<file path="src/rtl/duv_arb_if.sv">
// -----------------------------------------------------------------------------
// duv_arb_if
//   Bundles the requester-facing handshake, the duv mux drive and the
//   output tag of the round-robin arbiter.
//   master : requester / environment side (drives req/dat, observes the rest)
//   slave  : arbiter side (observes req/dat, drives grants, mux and tags)
//   Signals:
//     req0/req1        requests (level, held while owning)
//     dat0/dat1        requester data bits
//     gnt0/gnt1        ownership flags (registered)
//     mux_sel          duv.sel (registered)
//     mux_in0/mux_in1  duv.in0/duv.in1, data gated by the grant
//     out_vld/out_src  valid/source tag aligned with duv.out
//     gnt0_cnt/1_cnt   grant-entry counters (zero unless stats are built)
// -----------------------------------------------------------------------------
interface duv_arb_if #(
    parameter int unsigned CNT_W = 8
);
    logic             req0;
    logic             dat0;
    logic             req1;
    logic             dat1;
    logic             gnt0;
    logic             gnt1;
    logic             mux_sel;
    logic             mux_in0;
    logic             mux_in1;
    logic             out_vld;
    logic             out_src;
    logic [CNT_W-1:0] gnt0_cnt;
    logic [CNT_W-1:0] gnt1_cnt;

    modport master (
        output req0, dat0, req1, dat1,
        input  gnt0, gnt1, mux_sel, mux_in0, mux_in1,
        input  out_vld, out_src, gnt0_cnt, gnt1_cnt
    );

    modport slave (
        input  req0, dat0, req1, dat1,
        output gnt0, gnt1, mux_sel, mux_in0, mux_in1,
        output out_vld, out_src, gnt0_cnt, gnt1_cnt
    );
endinterface

</file>
<file path="src/rtl/duv_arb.sv">
// -----------------------------------------------------------------------------
// duv_arb
//   Two-requester round-robin arbiter owning the select of the registered
//   2:1 mux (duv). Ownership is bounded to MAX_BURST consecutive cycles while
//   the other requester waits; the output tag tracks duv's 1-cycle latency.
//   Ports:
//     clk     single clock, rising edge
//     nreset  synchronous reset, active-high (name kept from the legacy block)
//     bus     duv_arb_if.slave: req/dat in; gnt, mux drive, out tag, counters
//   Parameters:
//     MAX_BURST  max consecutive owned cycles while the other side waits (>=1)
//     CNT_W      width of the grant counters
//   Configuration:
//     MUX_ARB_STATS_EN  when defined, gnt0_cnt/gnt1_cnt count entries into
//                       OWN0/OWN1 (saturating); otherwise they are tied to 0.
// -----------------------------------------------------------------------------
module duv_arb #(
    parameter int unsigned MAX_BURST = 4,
    parameter int unsigned CNT_W     = 8
) (
    input  logic       clk,
    input  logic       nreset,
    duv_arb_if.slave   bus
);
    localparam int unsigned BURST_W = (MAX_BURST > 1) ? $clog2(MAX_BURST) : 1;
    localparam logic [BURST_W-1:0] BURST_LAST = BURST_W'(MAX_BURST - 1);

    // One-hot owner encoding so each grant is a flop bit directly.
    localparam logic [1:0] IDLE = 2'b00;
    localparam logic [1:0] OWN0 = 2'b01;
    localparam logic [1:0] OWN1 = 2'b10;

    logic [1:0]         state_q, state_d;
    logic [BURST_W-1:0] burst_q, burst_d;
    logic               last_q;
    logic               sel_q;
    logic               vld_q;
    logic               src_q;
    logic               own_req_c;
    logic               oth_req_c;
    logic [1:0]         oth_state_c;
    logic               enter_c;

    // Owner/other view of the requests for the current state.
    always_comb begin
        own_req_c   = 1'b0;
        oth_req_c   = 1'b0;
        oth_state_c = IDLE;
        if (state_q == OWN0) begin
            own_req_c   = bus.req0;
            oth_req_c   = bus.req1;
            oth_state_c = OWN1;
        end else if (state_q == OWN1) begin
            own_req_c   = bus.req1;
            oth_req_c   = bus.req0;
            oth_state_c = OWN0;
        end
    end

    // Next-state and burst tracking.
    always_comb begin
        state_d = state_q;
        burst_d = burst_q;
        case (state_q)
            IDLE: begin
                if (bus.req0 && bus.req1) begin
                    state_d = last_q ? OWN0 : OWN1;
                end else if (bus.req0) begin
                    state_d = OWN0;
                end else if (bus.req1) begin
                    state_d = OWN1;
                end
            end
            OWN0, OWN1: begin
                if (!own_req_c) begin
                    state_d = oth_req_c ? oth_state_c : IDLE;
                end else if (oth_req_c && (burst_q == BURST_LAST)) begin
                    state_d = oth_state_c;
                end
            end
            default: state_d = IDLE;
        endcase

        // Burst only advances while the other side is kept waiting.
        if ((state_d != state_q) || !oth_req_c) begin
            burst_d = '0;
        end else if (burst_q != BURST_LAST) begin
            burst_d = burst_q + BURST_W'(1);
        end
    end

    // State register.
    always_ff @(posedge clk) begin
        if (nreset) begin
            state_q <= IDLE;
            burst_q <= '0;
        end else begin
            state_q <= state_d;
            burst_q <= burst_d;
        end
    end

    assign enter_c = (state_d != state_q) && (state_d != IDLE);

    // Round-robin pointer, mux select and output tag aligned to duv's register.
    always_ff @(posedge clk) begin
        if (nreset) begin
            last_q <= 1'b1;
            sel_q  <= 1'b0;
            vld_q  <= 1'b0;
            src_q  <= 1'b0;
        end else begin
            if (enter_c) begin
                last_q <= state_d[1];
                sel_q  <= state_d[1];
            end
            vld_q <= |state_q;
            src_q <= sel_q;
        end
    end

    assign bus.gnt0    = state_q[0];
    assign bus.gnt1    = state_q[1];
    assign bus.mux_sel = sel_q;
    assign bus.mux_in0 = bus.dat0 & state_q[0];
    assign bus.mux_in1 = bus.dat1 & state_q[1];
    assign bus.out_vld = vld_q;
    assign bus.out_src = src_q;

`ifdef MUX_ARB_STATS_EN
    logic [CNT_W-1:0] cnt0_q;
    logic [CNT_W-1:0] cnt1_q;

    // Saturating counts of entries into each ownership state.
    always_ff @(posedge clk) begin
        if (nreset) begin
            cnt0_q <= '0;
            cnt1_q <= '0;
        end else begin
            if ((state_d == OWN0) && (state_q != OWN0) && (cnt0_q != {CNT_W{1'b1}})) begin
                cnt0_q <= cnt0_q + CNT_W'(1);
            end
            if ((state_d == OWN1) && (state_q != OWN1) && (cnt1_q != {CNT_W{1'b1}})) begin
                cnt1_q <= cnt1_q + CNT_W'(1);
            end
        end
    end

    assign bus.gnt0_cnt = cnt0_q;
    assign bus.gnt1_cnt = cnt1_q;
`else
    assign bus.gnt0_cnt = CNT_W'(0);
    assign bus.gnt1_cnt = CNT_W'(0);
`endif

endmodule

</file>
<file path="src/flat_wrapper.sv">
// flat-port wrapper written by rule: the top's interface ports become plain ports
module duv_arb_flat 
#(
    parameter int unsigned MAX_BURST = 4,
    parameter int unsigned CNT_W     = 8
)
  (clk, nreset, bus_req0, bus_dat0, bus_req1, bus_dat1, bus_gnt0, bus_gnt1, bus_mux_sel, bus_mux_in0, bus_mux_in1, bus_out_vld, bus_out_src, bus_gnt0_cnt, bus_gnt1_cnt);
  duv_arb_if #(.CNT_W(CNT_W)) bus_i ();
  input  logic clk;
  input  logic nreset;
  input wire logic [$bits(bus_i.req0)-1:0] bus_req0;
  input wire logic [$bits(bus_i.dat0)-1:0] bus_dat0;
  input wire logic [$bits(bus_i.req1)-1:0] bus_req1;
  input wire logic [$bits(bus_i.dat1)-1:0] bus_dat1;
  output wire logic [$bits(bus_i.gnt0)-1:0] bus_gnt0;
  output wire logic [$bits(bus_i.gnt1)-1:0] bus_gnt1;
  output wire logic [$bits(bus_i.mux_sel)-1:0] bus_mux_sel;
  output wire logic [$bits(bus_i.mux_in0)-1:0] bus_mux_in0;
  output wire logic [$bits(bus_i.mux_in1)-1:0] bus_mux_in1;
  output wire logic [$bits(bus_i.out_vld)-1:0] bus_out_vld;
  output wire logic [$bits(bus_i.out_src)-1:0] bus_out_src;
  output wire logic [$bits(bus_i.gnt0_cnt)-1:0] bus_gnt0_cnt;
  output wire logic [$bits(bus_i.gnt1_cnt)-1:0] bus_gnt1_cnt;
  assign bus_i.req0 = bus_req0;
  assign bus_i.dat0 = bus_dat0;
  assign bus_i.req1 = bus_req1;
  assign bus_i.dat1 = bus_dat1;
  assign bus_gnt0 = bus_i.gnt0;
  assign bus_gnt1 = bus_i.gnt1;
  assign bus_mux_sel = bus_i.mux_sel;
  assign bus_mux_in0 = bus_i.mux_in0;
  assign bus_mux_in1 = bus_i.mux_in1;
  assign bus_out_vld = bus_i.out_vld;
  assign bus_out_src = bus_i.out_src;
  assign bus_gnt0_cnt = bus_i.gnt0_cnt;
  assign bus_gnt1_cnt = bus_i.gnt1_cnt;
  duv_arb #(.MAX_BURST(MAX_BURST), .CNT_W(CNT_W)) u_core (.clk(clk), .nreset(nreset), .bus(bus_i));
endmodule
</file>
<file path="config.mk">
export PLATFORM = ihp-sg13g2
export DESIGN_NAME = duv_arb_flat
export DESIGN_NICKNAME = d
export VERILOG_FILES = /design/src/rtl/duv_arb_if.sv /design/src/rtl/duv_arb.sv /design/src/flat_wrapper.sv
export SDC_FILE = /design/constraint.sdc
export NUM_CORES = 1
export LEC_CHECK = 0
export BUFFER_PORTS_ARGS = -buffer_cell sg13g2_buf_4
export CORE_AREA = 18 18 81 84
export DETAILED_ROUTE_END_ITERATION = 12
export DIE_AREA = 0 0 99 102
export PLACE_DENSITY = 0.54
export SLEW_MARGIN = 20
export SYNTH_ARGS = -nofsm -noshare
export SYNTH_HDL_FRONTEND = slang
export SYNTH_SLANG_ARGS = --single-unit
</file>
<file path="constraint.sdc">
create_clock -name clk -period 0.8 [get_ports clk]
set_input_delay 0.24 -clock clk [delete_from_list [all_inputs] [get_ports clk]]
set_output_delay 0.24 -clock clk [all_outputs]
set_load 0.02 [all_outputs]
</file>
<file path="ihp-sg13g2_excerpts/config.mk">
# Some lines of ihp-sg13g2/config.mk
# The design's config.mk overrides what is set with ?=.
export DONT_USE_CELLS += \
sg13g2_lgcp_1 \
sg13g2_sighold \
sg13g2_slgcp_1 \
sg13g2_dfrbp_2
export IO_PLACER_V ?= Metal2
export IO_PLACER_H ?= Metal3
export CORE_MARGIN ?= 17.5
export PLACE_DENSITY ?= 0.65
export MIN_ROUTING_LAYER    ?= Metal2
export MAX_ROUTING_LAYER    ?= Metal5
</file>
<file path="ihp-sg13g2_excerpts/tech.lef">
# Some lines of ihp-sg13g2/lef/sg13g2_tech.lef
LAYER Metal1
  TYPE ROUTING ;
  DIRECTION HORIZONTAL ;
  PITCH 0.42 ;
  WIDTH 0.16 ;
END Metal1
LAYER Metal2
  TYPE ROUTING ;
  DIRECTION VERTICAL ;
  PITCH 0.48 ;
  WIDTH 0.20 ;
END Metal2
LAYER Metal3
  TYPE ROUTING ;
  DIRECTION HORIZONTAL ;
  PITCH 0.42 ;
  WIDTH 0.20 ;
END Metal3
LAYER Metal4
  TYPE ROUTING ;
  DIRECTION VERTICAL ;
  PITCH 0.48 ;
  WIDTH 0.20 ;
END Metal4
LAYER Metal5
  TYPE ROUTING ;
  DIRECTION HORIZONTAL ;
  PITCH 0.42 ;
  WIDTH 0.20 ;
END Metal5
# Some lines of ihp-sg13g2/lef/sg13g2_stdcell.lef
SITE CoreSite
  CLASS CORE ;
  SIZE 0.48 BY 3.78 ;
END CoreSite
</file>
<file path="ihp-sg13g2_excerpts/setRC.tcl">
# Some lines of ihp-sg13g2/setRC.tcl
# kohm/um and pF/um, for estimates until the routed wires are extracted.
set_layer_rc -layer Metal2 -resistance 2.53519E-03 -capacitance 1.69121E-04
set_layer_rc -layer Metal3 -resistance 1.54329E-03 -capacitance 1.82832E-04
set_layer_rc -layer Metal4 -resistance 6.31424E-04 -capacitance 1.66454E-04
set_layer_rc -layer Metal5 -resistance 6.84051E-04 -capacitance 8.57431E-05
set_wire_rc -signal -resistance 2.07259E-03 -capacitance 1.73072E-04
set_wire_rc -clock -resistance 2.48603E-03 -capacitance 1.44812E-04
</file>
<file path="ihp-sg13g2_excerpts/cells.lib">
/* Parts of the Liberty data used for synthesis and timing (excerpt, values as in the source). It
   holds, for a selection of cell families, the type with the most total area after synthesis of the
   first run. It also covers part of the worst setup path after layout of the first run. Some of
   that path's arcs have their delay table, with only the index points near the path's slews and
   loads. Everything else is left out. */
/* ihp-sg13g2/lib/sg13g2_stdcell_typ_1p20V_25C.lib */
library (sg13g2_stdcell_typ_1p20V_25C) {
  delay_model : table_lookup;
  capacitive_load_unit (1,pf);
  leakage_power_unit : "1pW";
  time_unit : "1ns";
  voltage_unit : "1V";
  nom_temperature : 25;
  nom_voltage : 1.2;
  operating_conditions (sg13g2_stdcell_typ_1p20V_25C) {
    process : 1;
    temperature : 25;
    voltage : 1.2;
  }
  lu_table_template (TIMING_DELAY_7x7ds1) {
    variable_1 : input_net_transition;
    variable_2 : total_output_net_capacitance;
  }
  cell (sg13g2_a21oi_1) {
    area : 9.072;
    cell_leakage_power : 114.477;
    pin (Y) {
      direction : "output";
      function : "!((A1*A2)+B1)";
    }
    pin (A1) {
      direction : "input";
      capacitance : 0.00301392;
      rise_capacitance : 0.00298592;
      fall_capacitance : 0.00304192;
    }
    pin (A2) {
      direction : "input";
      capacitance : 0.00304949;
      rise_capacitance : 0.00309582;
      fall_capacitance : 0.00300316;
    }
    pin (B1) {
      direction : "input";
      capacitance : 0.00287829;
      rise_capacitance : 0.0029488;
      fall_capacitance : 0.00280779;
    }
  }
  cell (sg13g2_and2_1) {
    area : 9.072;
    pin (X) {
      direction : "output";
      function : "(A*B)";
      timing () {
        related_pin : "A";
        timing_sense : positive_unate;
        timing_type : combinational;
        cell_rise (TIMING_DELAY_7x7ds1) {
          index_1 ("0.0186, 0.0966");
          index_2 ("0.001, 0.0234");
          values ( \
            "0.0662975, 0.135082", \
            "0.0984872, 0.168245" \
          );
        }
      }
    }
    pin (A) {
      direction : "input";
      capacitance : 0.00254256;
      rise_capacitance : 0.00254437;
      fall_capacitance : 0.00254074;
    }
    pin (B) {
      direction : "input";
      capacitance : 0.00253612;
      rise_capacitance : 0.0025895;
      fall_capacitance : 0.00248274;
    }
  }
  cell (sg13g2_buf_1) {
    area : 7.2576;
    cell_leakage_power : 110.317;
    pin (X) {
      direction : "output";
      function : "A";
    }
    pin (A) {
      direction : "input";
      capacitance : 0.00226339;
      rise_capacitance : 0.00229273;
      fall_capacitance : 0.00223405;
    }
  }
  cell (sg13g2_buf_8) {
    area : 23.5872;
    pin (X) {
      direction : "output";
      function : "A";
      timing () {
        related_pin : "A";
        timing_sense : positive_unate;
        timing_type : combinational;
        cell_rise (TIMING_DELAY_7x7ds1) {
          index_1 ("0.0186, 0.0966");
          index_2 ("0.001, 0.1872");
          values ( \
            "0.0558704, 0.128711", \
            "0.0936785, 0.167695" \
          );
        }
      }
    }
    pin (A) {
      direction : "input";
      capacitance : 0.00856578;
      rise_capacitance : 0.00870885;
      fall_capacitance : 0.00842272;
    }
  }
  cell (sg13g2_dfrbpq_1) {
    area : 48.9888;
    cell_leakage_power : 510.516;
    pin (Q) {
      direction : "output";
      function : "IQ";
    }
    pin (CLK) {
      direction : "input";
      capacitance : 0.00276968;
      rise_capacitance : 0.00296935;
      fall_capacitance : 0.00253673;
    }
    pin (D) {
      direction : "input";
      capacitance : 0.00141962;
      rise_capacitance : 0.00140953;
      fall_capacitance : 0.00142972;
    }
    pin (RESET_B) {
      direction : "input";
      capacitance : 0.00508666;
      rise_capacitance : 0.00509659;
      fall_capacitance : 0.00507838;
    }
    ff (IQ,IQN) {
      clear : "RESET_B'";
      clocked_on : "CLK";
      next_state : "D";
    }
  }
  cell (sg13g2_dfrbpq_2) {
    area : 50.8032;
    pin (Q) {
      direction : "output";
      function : "IQ";
      timing () {
        related_pin : "CLK";
        timing_sense : non_unate;
        timing_type : rising_edge;
        cell_rise (TIMING_DELAY_7x7ds1) {
          index_1 ("0.0186, 0.0966, 0.174");
          index_2 ("0.001, 0.0468");
          values ( \
            "0.167479, 0.239245", \
            "0.205028, 0.276785", \
            "0.230715, 0.302456" \
          );
        }
      }
    }
    pin (CLK) {
      direction : "input";
      capacitance : 0.00277906;
      rise_capacitance : 0.00297907;
      fall_capacitance : 0.00254571;
    }
    pin (D) {
      direction : "input";
      capacitance : 0.00142328;
      rise_capacitance : 0.00141333;
      fall_capacitance : 0.00143324;
    }
    pin (RESET_B) {
      direction : "input";
      capacitance : 0.00513072;
      rise_capacitance : 0.00514108;
      fall_capacitance : 0.00512209;
    }
    ff (IQ,IQN) {
      clear : "RESET_B'";
      clocked_on : "CLK";
      next_state : "D";
    }
  }
  cell (sg13g2_nor2_1) {
    area : 7.2576;
    cell_leakage_power : 82.9235;
    pin (Y) {
      direction : "output";
      function : "!(A+B)";
    }
    pin (A) {
      direction : "input";
      capacitance : 0.00304068;
      rise_capacitance : 0.00301218;
      fall_capacitance : 0.00306918;
    }
    pin (B) {
      direction : "input";
      capacitance : 0.00291906;
      rise_capacitance : 0.00299277;
      fall_capacitance : 0.00284534;
    }
  }
  cell (sg13g2_o21ai_1) {
    area : 9.072;
    cell_leakage_power : 126.64;
    pin (Y) {
      direction : "output";
      function : "!((A1+A2)*B1)";
    }
    pin (A1) {
      direction : "input";
      capacitance : 0.00337155;
      rise_capacitance : 0.00346418;
      fall_capacitance : 0.00327892;
    }
    pin (A2) {
      direction : "input";
      capacitance : 0.0033406;
      rise_capacitance : 0.00352754;
      fall_capacitance : 0.00315366;
    }
    pin (B1) {
      direction : "input";
      capacitance : 0.00320963;
      rise_capacitance : 0.00329962;
      fall_capacitance : 0.00311964;
    }
  }
}
</file>
# After elaboration in Yosys (flattened, before gate mapping)
# Index checks and enable logic that the tools add are counted.
[totals] register_bits=8 latch_bits=0 ram_bits=0 rom_bits=0 output_inout_bits=23 wordCells=38 memories=0
[classes] addsub=1 n_mul=0 n_div=0 n_lt_le_gt_ge=0 eq_ne=5 shift=0 n_mux=14 n_bitwise=2 n_reduce_logical=10
[ops] op="$mux 2" count=8
[ops] op="$reduce_or 2->1" count=3
[ops] op="$mux 1" count=5
[ops] op="$eq 2x2->1 const B" count=2
[ops] op="$pmux 2 s2" count=1
[ops] op="$logic_and 1x1->1" count=3
[ops] op="$add 2x1->2 const B" count=1
[ops] op="$and 1x1->1" count=2
[ops] op="$eq 2x1->1 const B" count=1
[ops] op="$logic_not 2->1" count=1
[ops] op="$ne 2x2->1" count=1
[ops] op="$ne 2x2->1 const B" count=1
[ops] op="$reduce_bool 2->1" count=1
[ops] op="$logic_not 1->1" count=1
[ops] op="$logic_or 1x1->1" count=1

# Logic depth before layout (Yosys ltp)
# Gate-level depths: netlist of the first run.
[logic_depth] depth_word=10 ltp_mapped=5

# Worst setup path before layout of the first run
# No wires, ideal clock.
[synth_timing] path_kind="register to register" startpoint="reg u_core.state_q[0]" endpoint="reg u_core.last_q" setup_ps=119 arrival_ps=679 required_time_ps=681 setup_slack_ps=2 path_stages_with_launch=6 period_less_slack_ps=798 cell_sequence="dfrbpq_1 > buf_8 > o21ai_1 > o21ai_1 > nand2b_1 > a21o_1"
[synth_via] elab_chain_len=9
[synth_lines] item="start: declaration" line="duv_arb.sv:33" rtl="logic [1:0] state_q, state_d;"
[synth_lines] item="start signal: assignment" line="duv_arb.sv:98" rtl="state_q <= state_d;"
[synth_lines] item="$eq 2x2->1" line="duv_arb.sv:53, duv_arb.sv:64"
[synth_lines] item="$mux 1" line="duv_arb.sv:53" rtl="end else if (state_q == OWN1) begin"
[synth_lines] item="$mux 1" line="duv_arb.sv:49" rtl="if (state_q == OWN0) begin"
[synth_lines] item="$logic_and 1x1->1" line="duv_arb.sv:77" rtl="end else if (oth_req_c && (burst_q == BURST_LAST)) begin"
[synth_lines] item="$mux 2" line="duv_arb.sv:77"
[synth_lines] item="$mux 2" line="duv_arb.sv:75" rtl="if (!own_req_c) begin"
[synth_lines] item="$pmux 2 s2" line="duv_arb.sv:64" rtl="case (state_q)"
[synth_lines] item="$ne 2x2->1 or $reduce_bool 2->1 (tied branches)" line="duv_arb.sv:103" rtl="assign enter_c = (state_d != state_q) && (state_d != IDLE);"
[synth_lines] item="$logic_and 1x1->1" line="duv_arb.sv:103"
[synth_lines] item="end signal: assignment" line="duv_arb.sv:114" rtl="last_q <= state_d[1];"
[synth_lines] item="end: declaration" line="duv_arb.sv:35" rtl="logic last_q;"
# Several ways; a longest one is shown, not always the timed one.
# A chain may end at the register's enable or synchronous reset.

# Worst setup path after layout of the first run
[layout_timing] startpoint="reg u_core.state_q[0]" endpoint="out bus_mux_in0"
[layout_via] elab_chain_len=1
[layout_lines] item="$and 1x1->1" line="duv_arb.sv:125" rtl="assign bus.mux_in0 = bus.dat0 & state_q[0];"
[layout_lines] item="end: declaration" line="flat_wrapper.sv:18" rtl="output wire logic [$bits(bus_i.mux_in0)-1:0] bus_mux_in0;"
# No other way between the ends.

# Cells and area after synthesis of the first run, for the excerpt's cell types
[synth_cell_usage] lib_cell="dfrbpq_1" count=8 area_um2=391.9
[synth_cell_usage] lib_cell="buf_1" count=16 area_um2=116.1
[synth_cell_usage] lib_cell="o21ai_1" count=6 area_um2=54.4
[synth_cell_usage] lib_cell="buf_8" count=2 area_um2=47.2
[synth_cell_usage] lib_cell="a21oi_1" count=4 area_um2=36.3
[synth_cell_usage] lib_cell="nor2_1" count=5 area_um2=36.3
[synth_cell_usage] lib_cell="and2_1" count=2 area_um2=18.1
[synth_cell_usage] lib_cell="types not in the excerpt (14)" count=23 area_um2=217.7
[synth_cell_usage] lib_cell="total" count=66 area_um2=918.0

# Worst setup path after layout of the first run, arc by arc
# Extracted parasitics: loads include the wires, and delays are computed at the effective capacitance, not at the whole load.
[layout_path_start] path_kind="register to output" launch_clk_at_ns=0.1514
[layout_arcs] lib_cell="dfrbpq_2" arc="CLK -> Q" edge_in_out="rise -> rise" wire_delay_in_ns=0.0000 input_transition_ns=0.0489 load_pF=0.0338 arc_delay_ns=0.2332
[layout_arcs] lib_cell="and2_1" arc="A -> X" edge_in_out="rise -> rise" wire_delay_in_ns=0.0005 input_transition_ns=0.0792 load_pF=0.0090 arc_delay_ns=0.1160
[layout_arcs] lib_cell="buf_8" arc="A -> X" edge_in_out="rise -> rise" wire_delay_in_ns=0.0000 input_transition_ns=0.0492 load_pF=0.0222 arc_delay_ns=0.0790
[layout_capture] arrival_ns=0.5805 required_time_ns=0.5600 setup_slack_ns=-0.0205

==> impl_metrics.toml, run 1 <==
[run_status]
status = "finished with violations"
failed_checks = "setup timing"

[cells_and_area]
fin_util_pct = 31.95
insertedDiodeCount = 0
seq_area_um2 = 395.5
multi_input_area_um2 = 348.4
fin_area_um2 = 1281
nNetsFinal = 103
layout-area-overhead-vs-synth_pct = 39.53
fin_cells = 95
fill_cells = 278
drive_gt1_share_pct = 25.26

[timing]
rsz0062_at_grt = "true"
finalSetupViolCount = 2
min_period_ns = 0.8205
hold_viol_final = 0
fin_crit_sh_pct = 102.6
tightest_slew_ns = 0.1175
setup_slack_ns = -0.02049
fin_skew_ns = 0.001809
fmax_mhz = 1219
drv_fanout = 0
drv_slew = 0
slew_headroom_pct = 95.31

[cts]
clockBufferDepth = 2
cts.htree.levels = 1
root_buffer = "buf_2"
path_clk_slew_ns = 0.05
numClockSinks = 8
cts-buffers-inserted = 3
cts_tree = "built"
clk_latency_ns = 0.15

[routing]
metal4RoutedLength_um = 45
wl_metal3_um = 932
detail-route-antenna-nets = 0
drtIter0Drc = 28
drcViolationCount = 0
firstDrtPassIters = 3
vias = 443
vias_per_cell = 4.663
metal2_length_um = 856
wl_per_cell_um = 19.31
wl_um = 1834

[grt]
antenna_found_initial = 0
grt_pass1_wl_um = 2923
use_metal4_pct = 0
grtUsagemetal3_pct = 4.905
gr-usage-all-layers_pct = 2.733
grt_util_metal2_pct = 6.112
grt_pass1_vias = 478
grt-ovfl-total = 0
top_usage_layer = "Metal2"
grt_max_degree = 9

[floorplanning]
die_w_um = 99
initial_core_util_pct = 22.90
dieArea_um2 = 10100
fp-row-count = 17
ios = 29
die_h_um = 102
core_um2 = 4010
num_tap_cells = 0

[power_and_ir_drop]
powerDensity_nw_per_um2 = 716.3
leakage_nw = 176.4
total_power_w = 0.0009175
max-vdd-ir-drop_uv = 4010

[critical_path]
crit_required_ns = 0.56
cp.depth = 2
critPathLaunchType = "flop"
reg2reg_slack_ns = 0.01
slowest_stage = "dfrbpq_2"
r2r-start = "u_core.state_q[0]$_SDFF_PP0_"
crit_family = "flip-flops"
critPathBufInv = 1
crit_arrival_ns = 0.58
cp_slowest_stage_delay_ns = 0.23
worstSetupPathType = "reg2out"
worstPathMaxFanout = 8
cp-end-kind = "output pin"
r2r_end = "u_core.state_q[0]$_SDFF_PP0_"
ff2ff_path_depth = 5
critical_path.cell_chain = "and2_1, buf_8"

[yosys]
synth_seq_cells = 8
syn-instance-count = 66
synth_top_area_cell = "dfrbpq_1"
synth_cell_types = 21
synth_area_leaders = "dfrbpq_1 43%, buf_1 13%, o21ai_1 5.9%"
synth_top_area_share_pct = 42.69
yosysSeqAreaShare_pct = 42.69
synth_warnings = 1
syn_area_per_cell_um2 = 13.91
synth_area_um2 = 918.1

[placed_design]
dpl_cell_area_um2 = 1118
dp_cells = 86
port_buffers = 12
hpwl_um = 1407
place.gp.congestion = 0.5218

[hold_path]
hold-path-cell-count = 2
hold_path_end = "u_core.state_q[0]$_SDFF_PP0_"
min_path_type = "in2reg"
hp-start = "nreset"

[job]
drv_cap = 0
[flip-flops by register name, indices dropped and copies added (netlist names)]
signal              flops
u_core.state_q          2
u_core.bus.mux_sel      1
u_core.last_q           1
u_core.bus.out_src      1
u_core.burst_q          2
u_core.bus.out_vld      1
[synth_stat cells (all sizes together)]
master	number
nor2	5
or2	1
xnor2	1
nor3	2
xor2	1
nand2b	3
and3	1
inv	3
tiehi	1
a21o	2
a22oi	2
nor2b	3
o21ai	6
a21oi	4
and2	2
nand3	1
nand2	1
dfrbpq	8
tielo	1
buf	18
[worst register-to-register path, stage delays in order, from the launching register on]
cell and delay, ns:
dfrbpq_2 0.23, buf_2 0.11, nor3_1 0.04, o21ai_1 0.10, o21ai_1 0.08, nor3_2 0.09
[through the flow]
stage | setup WS (ns) | setup TNS, ns | hold slack (ns)
global route | -0.08009 | -0.3070 | 0.2238
CTS | -0.03254 | -0.04934 | 0.2359
floorplan | 0.002163 | 0 | 0.2640
global placement | 0.002078 | 0 | 0.2809
finish | -0.02049 | -0.03239 | 0.2360
detailed placement | -0.01842 | -0.01842 | 0.2780
[how the worst max path moves through the flow]
| stage | start | endpoint | slack (ns) |
|---|---|---|---|
| after floorplan | u_core.state_q[0]$_SDFF_PP0_ | u_core.last_q$_SDFFE_PP1P_ | 0.002 |
| after global placement | bus_req0 | u_core.last_q$_SDFFE_PP1P_ | 0.002 |
| after detailed placement | u_core.state_q[0]$_SDFF_PP0_ | u_core.state_q[0]$_SDFF_PP0_ | -0.02 |
| after CTS | u_core.state_q[0]$_SDFF_PP0_ | bus_mux_in0 | -0.03 |
| after global routing | u_core.state_q[0]$_SDFF_PP0_ | bus_mux_in0 | -0.08 |
| final | u_core.state_q[0]$_SDFF_PP0_ | bus_mux_in0 | -0.02 |
[kinds of logic after synthesis]
| group | after synthesis | share of synthesized area [%] |
|---|---|---|
| buffers and inverters | 21 | 19.57 |
| AOI/OAI and AO/OA | 14 | 15.01 |
| other | 2 | 1.581 |
| DFF | 8 | 42.69 |
| and+or+nand+nor | 19 | 17.99 |
| xor gates and xnor gates | 2 | 3.162 |
[metal layers]
layer,vias to the layer above,share of wire [%]
Metal1,237,-
Metal2,195,47
Metal3,11,51
Metal4,0,2.5
Metal5,-,0
[layout by cell type (no fill, tap or decap), drive strengths merged, types with 3 or more instances in the layout]
cell / count
dfrbpq: 8
inv: 3
nand2b: 3
tielo: 16
a21oi: 4
tiehi: 8
o21ai: 6
nor2b: 3
buf: 25
nor2: 5
[power breakdown]
| part | total (W) | internal [W] | switching [W] |
|---|---|---|---|
| Clock | 0.000159 | 0.0000741 | 0.0000850 |
| Sequential | 0.000576 | 0.000564 | 0.0000117 |
| Combinational | 0.000183 | 0.0000859 | 0.0000967 |
| Total | 0.000918 | 0.000724 | 0.000193 |
[what timing repair did]
| item | in CTS | in global routing |
|---|---|---|
| cloned | 0 | 0 |
| gates resized for setup | 4 | 9 |
| pin swaps | 1 | 8 |
| setup endpoints to repair | 8 | 8 |
| setup buffers | 3 | 3 |
| hold buffers | 0 | 0 |
[area by class of cell]
type / count / share of cell area [%]
sequential: 8 / 30.88
multi-input combinational: 35 / 27.20
timing repair buffer: 22 / 24.93
tie: 24 / 13.60
clock buffer: 3 / 2.125
inverter: 3 / 1.275
Note: power is estimated with default switching activity, not from simulation.
==> run 2: changes to the inputs <==
Settings changed: ABC_AREA set to 1, PLACE_DENSITY 0.54 to 0.57.
==> impl_metrics.toml, run 2 <==
[run_status]
status = "finished with violations"
failed_checks = "setup timing"

[timing]
slew_headroom_pct = 94.08
drv_slew = 0
hold_viol_final = 0
min_period_ns = 1.170
fmax_mhz = 854.9
rsz0062_at_grt = "true"
fin_crit_sh_pct = 146.2
setup_slack_ns = -0.3697
tns_ns = -2.321
drv_fanout = 0
fin_skew_ns = 0.002873
tightest_slew_ns = 0.1484
finalSetupViolCount = 10

[grt]
grt_max_degree = 7
gr-usage-all-layers_pct = 3.171
grt_pass1_wl_um = 3528
grt-ovfl-total = 0
grt_pass1_vias = 567
antenna_found_initial = 0

[routing]
metal2_length_um = 1532
vias_per_cell = 4.156
vias = 561
wl_metal3_um = 739
route.top_layer_used = "Metal4"
wl_um = 2303
wl_per_cell_um = 17.06
drcViolationCount = 0
drtIter0Drc = 47
firstDrtPassIters = 4
metal4RoutedLength_um = 31
detail-route-antenna-nets = 0

[yosys]
syn_area_per_cell_um2 = 11.60
synth_area_um2 = 1009
synth_seq_cells = 8
synth_top_area_share_pct = 38.85
yosys.area_share.simple_pct = 37.95
netlist_top_cells_count = "18 x nand2_1, 16 x buf_1, 10 x inv_1"
synth_compound_area_share_pct = 2.698
muxShareOfSynthArea_pct = 0
synth_ff_type = "dfrbpq_1"
syn-instance-count = 87
synth_area_leaders = "dfrbpq_1 39%, nand2_1 13%, buf_1 12%"
synth_xor_xnor_area_share_pct = 0
synth_top_area_cell = "dfrbpq_1"
yosysMostFrequentCell = "nand2_1"
synth_comb_area_leader = "simple AND/OR/NAND/NOR gates"
synth_warnings = 1
synth_cell_types = 14
yosysSeqAreaShare_pct = 38.85

[floorplanning]
core_um2 = 4010
ios = 29
fp-row-count = 17
die_w_um = 99
die_h_um = 102
num_tap_cells = 0
dieArea_um2 = 10100
initial_core_util_pct = 25.16

[critical_path]
cp.depth = 11
crit_required_ns = 0.84
worstPathMaxFanout = 4
cp-end-kind = "flop"
ff2ff_path_depth = 11
critPathLaunchType = "flop"
worstSetupPathType = "reg2reg"
crit_path_frequent_cell = "nand2_2"
critPathBufInv = 4
crit_family = "simple AND/OR/NAND/NOR gates"
critical_path.cell_chain = "buf_2, buf_1, nor2_1, a21oi_1, nand2_2, buf_2, inv_2, nand2_2, nand2_2, nand2_1, nand2_1"
cp_slowest_stage_delay_ns = 0.22
slowest_stage = "dfrbpq_2"
crit_arrival_ns = 1.21

[cts]
clockBufferDepth = 2
cts_tree = "built"
path_clk_slew_ns = 0.05
cts-buffers-inserted = 3
clk_latency_ns = 0.15
cts.htree.levels = 1
numClockSinks = 8
root_buffer = "buf_2"

[hold_path]
hold-path-cell-count = 2
min_path_type = "in2reg"

[placed_design]
dp_cells = 124
place.gp.congestion = 0.5261
dpl_cell_area_um2 = 1368
hpwl_um = 1728
port_buffers = 12

[cells_and_area]
fin_util_pct = 38.78
mostFrequentLayoutCell = "buf_1"
top_regs = "u_core.burst_q: 2 flops, u_core.state_q: 2 flops"
nNetsFinal = 142
fin_area_um2 = 1555
fin_cells = 135
insertedDiodeCount = 0
drive_gt1_share_pct = 34.07
mostFrequentLayoutCells = "19 x buf_1, 16 x tielo, 13 x nand2_2"
layout-area-overhead-vs-synth_pct = 54.14

[job]
drv_cap = 0

[power_and_ir_drop]
max-vdd-ir-drop_uv = 2845
leakage_nw = 159.1
powerDensity_nw_per_um2 = 674.0
## run 2: path summary, 6_finish.rpt
check             slack, ns                       endpoint                             from
setup / recovery      -0.37     u_core.last_q$_SDFFE_PP1P_     u_core.state_q[1]$_SDFF_PP0_
hold / removal         0.24   u_core.state_q[1]$_SDFF_PP0_                           nreset
hold reg to reg        0.29  u_core.bus.out_src$_SDFF_PP0_  u_core.bus.mux_sel$_SDFFE_PP0P_
setup reg to reg      -0.37     u_core.last_q$_SDFFE_PP1P_     u_core.state_q[1]$_SDFF_PP0_
## run 2: cells by family after synthesis
logic type             after synthesis
and+or+nand+nor                     46
DFF                                  8
AOI/OAI and AO/OA                    3
other                                2
buffers and inverters               28
## run 2: area by class of cell
type,instances,area [um2]
repair buffers,38,424.6
tie cells,24,174.2
inverters,12,83.46
fillers,280,2455
flip-flops and latches,8,395.5
multi-input cells,49,442.7
clock buffers,4,34.47
## run 2: repair_timing
item | 4_1_cts | 5_1_grt
gates cloned | 0 | 0
setup endpoints to repair | 10 | 10
hold buffers | 0 | 0
setup buffers | 6 | 2
pin swaps | 0 | 6
gates resized for setup | 12 | 11
## run 2: where the power goes
| group | internal (W) | switching (W) | total [W] |
|---|---|---|---|
| clock network | 0.0000880 | 0.0000852 | 0.000173 |
| logic | 0.000127 | 0.000161 | 0.000288 |
| registers | 0.000574 | 0.0000125 | 0.000587 |
| total | 0.000789 | 0.000258 | 0.00105 |
## run 2: layer usage
| layer | GRT usage, % | up-vias |
|---|---|---|
| Metal1 | - | 332 |
| Metal2 | 9.074 | 221 |
| Metal3 | 4.125 | 8 |
| Metal4 | 0 | 0 |
| Metal5 | 0 | - |
## run 2: metrics by stage
stage	hold slack [ns]	total power (W)	setup slack, ns
final	0.2385	0.001048	-0.3697
after detailed placement	0.2819	0.0008197	-0.3892
after CTS	0.2372	0.001025	-0.2937
after global placement	0.2834	0.0008183	-0.3682
after floorplan	0.2660	0.0007417	-0.2386
after global routing	0.2278	0.001106	-0.4630
==> run 3: changes to the inputs <==
Settings changed: REMOVE_ABC_BUFFERS set to 1.
==> impl_metrics.toml, run 3 (synthesis results as in run 2) <==
[timing]
slew_headroom_pct = 93.59
fmax_mhz = 859.7
drv_slew = 0
hold_ws_ns = 0.2361
drv_fanout = 0
fin_crit_sh_pct = 145.4
fin_skew_ns = 0.0002174
tightest_slew_ns = 0.1608
hold_viol_final = 0
setup_slack_ns = -0.3632
finalSetupViolCount = 10
rsz0062_at_grt = "true"
tns_ns = -2.505
min_period_ns = 1.163

[floorplanning]
num_tap_cells = 0
fp-row-count = 17
die_w_um = 99
initial_core_util_pct = 25.16
die_h_um = 102
core_um2 = 4010
dieArea_um2 = 10100
ios = 29

[cells_and_area]
mostFrequentLayoutCells = "22 x buf_1, 16 x tielo, 13 x nand2_1"
mostFrequentLayoutCell = "buf_1"
layout-area-overhead-vs-synth_pct = 51.26
nNetsFinal = 142
insertedDiodeCount = 0
fin_area_um2 = 1526
drive_gt1_share_pct = 27.61
top_regs = "u_core.burst_q: 2 flops, u_core.state_q: 2 flops"

[power_and_ir_drop]
total_power_w = 0.001026
leakage_nw = 162.0
powerDensity_nw_per_um2 = 672.2
max-vdd-ir-drop_uv = 3889

[grt]
grt_pass1_vias = 579
grt-ovfl-total = 0
grt_pass1_wl_um = 3506
grt_max_degree = 7
gr-usage-all-layers_pct = 3.160
antenna_found_initial = 0

[run_status]
status = "finished with violations"
failed_checks = "setup timing"

[critical_path]
crit_arrival_ns = 1.20
crit_required_ns = 0.84
worstSetupPathType = "reg2reg"
worstPathMaxFanout = 5
cp-end-kind = "flop"
critPathLaunchType = "flop"

[cts]
cts_hold_buffers = 0
clockBufferDepth = 2
clk_latency_ns = 0.15
root_buffer = "buf_2"
cts-buffers-inserted = 3
cts_tree = "built"
cts.htree.levels = 1
numClockSinks = 8
path_clk_slew_ns = 0.04

[placed_design]
hpwl_um = 1728
dpl_cell_area_um2 = 1343
place.gp.congestion = 0.5416
port_buffers = 12
dpl_worst_slack_ns = -0.4037

[routing]
firstDrtPassIters = 4
detail-route-antenna-nets = 0
drcViolationCount = 0
vias = 586
vias_per_cell = 4.373
drtIter0Drc = 37
wl_per_cell_um = 16.72
wl_um = 2240

[job]
drv_cap = 0

[hold_path]
min_path_type = "in2reg"
run 3: worst max-delay path: stages, from the launching register on:
cell and delay (ns):
dfrbpq_2 0.22, inv_4 0.03, nand3_1 0.11, nand2_2 0.08
buf_1 0.08, nand3_1 0.07, nand3_1 0.07, nand2_1 0.08
buf_2 0.10, inv_4 0.03, nand2_2 0.05, nand2_2 0.05
nand2_1 0.05, nand2_1 0.03
run 3: per-layer routing:
layer	routed length, um	vias to the layer above	track usage (%)
Metal1	-	327	-
Metal2	1403	240	8.933
Metal3	767	19	4.199
Metal4	69	0	0
Metal5	0	-	0
run 3: path summary, 6_finish.rpt:
| path | from | endpoint | slack (ns) | depth (start not counted) |
|---|---|---|---|---|
| worst min-delay path | nreset | u_core.bus.out_vld$_SDFF_PP0_ | 0.24 | 2 |
| worst max-delay path | u_core.state_q[0]$_SDFF_PP0_ | u_core.last_q$_SDFFE_PP1P_ | -0.36 | 13 |
| worst max register to register | u_core.state_q[0]$_SDFF_PP0_ | u_core.last_q$_SDFFE_PP1P_ | -0.36 | 13 |
| worst min register to register | u_core.bus.mux_sel$_SDFFE_PP0P_ | u_core.bus.out_src$_SDFF_PP0_ | 0.30 | 1 |
run 3: what timing repair did:
action                     4_1_cts  5_1_grt
cloned                           0        0
pin swaps                        2        2
resized for setup                7       11
setup endpoints to repair       10       10
setup buffers                    6        5
run 3: final cells by class:
cell class / instances / area (um2)
Fill cell: 269 / 2484
Multi-Input combinational cell: 49 / 431.8
Timing Repair Buffer: 38 / 413.7
Sequential cell: 8 / 395.5
Tie cell: 24 / 174.2
Inverter: 12 / 83.46
Clock buffer: 3 / 27.22
run 3: stage by stage:
step                      cells  utilization [%]
after floorplan              93                -
after global placement      121            33.48
after detailed placement    121            33.48
after CTS                   129            35.79
after global routing        134            38.05
final                       134            38.05
run 3: power breakdown:
part           switching, W  internal [W]  total (W)
logic              0.000160      0.000126   0.000286
registers         0.0000130      0.000575   0.000588
clock network     0.0000778     0.0000739   0.000152
total              0.000251      0.000775    0.00103
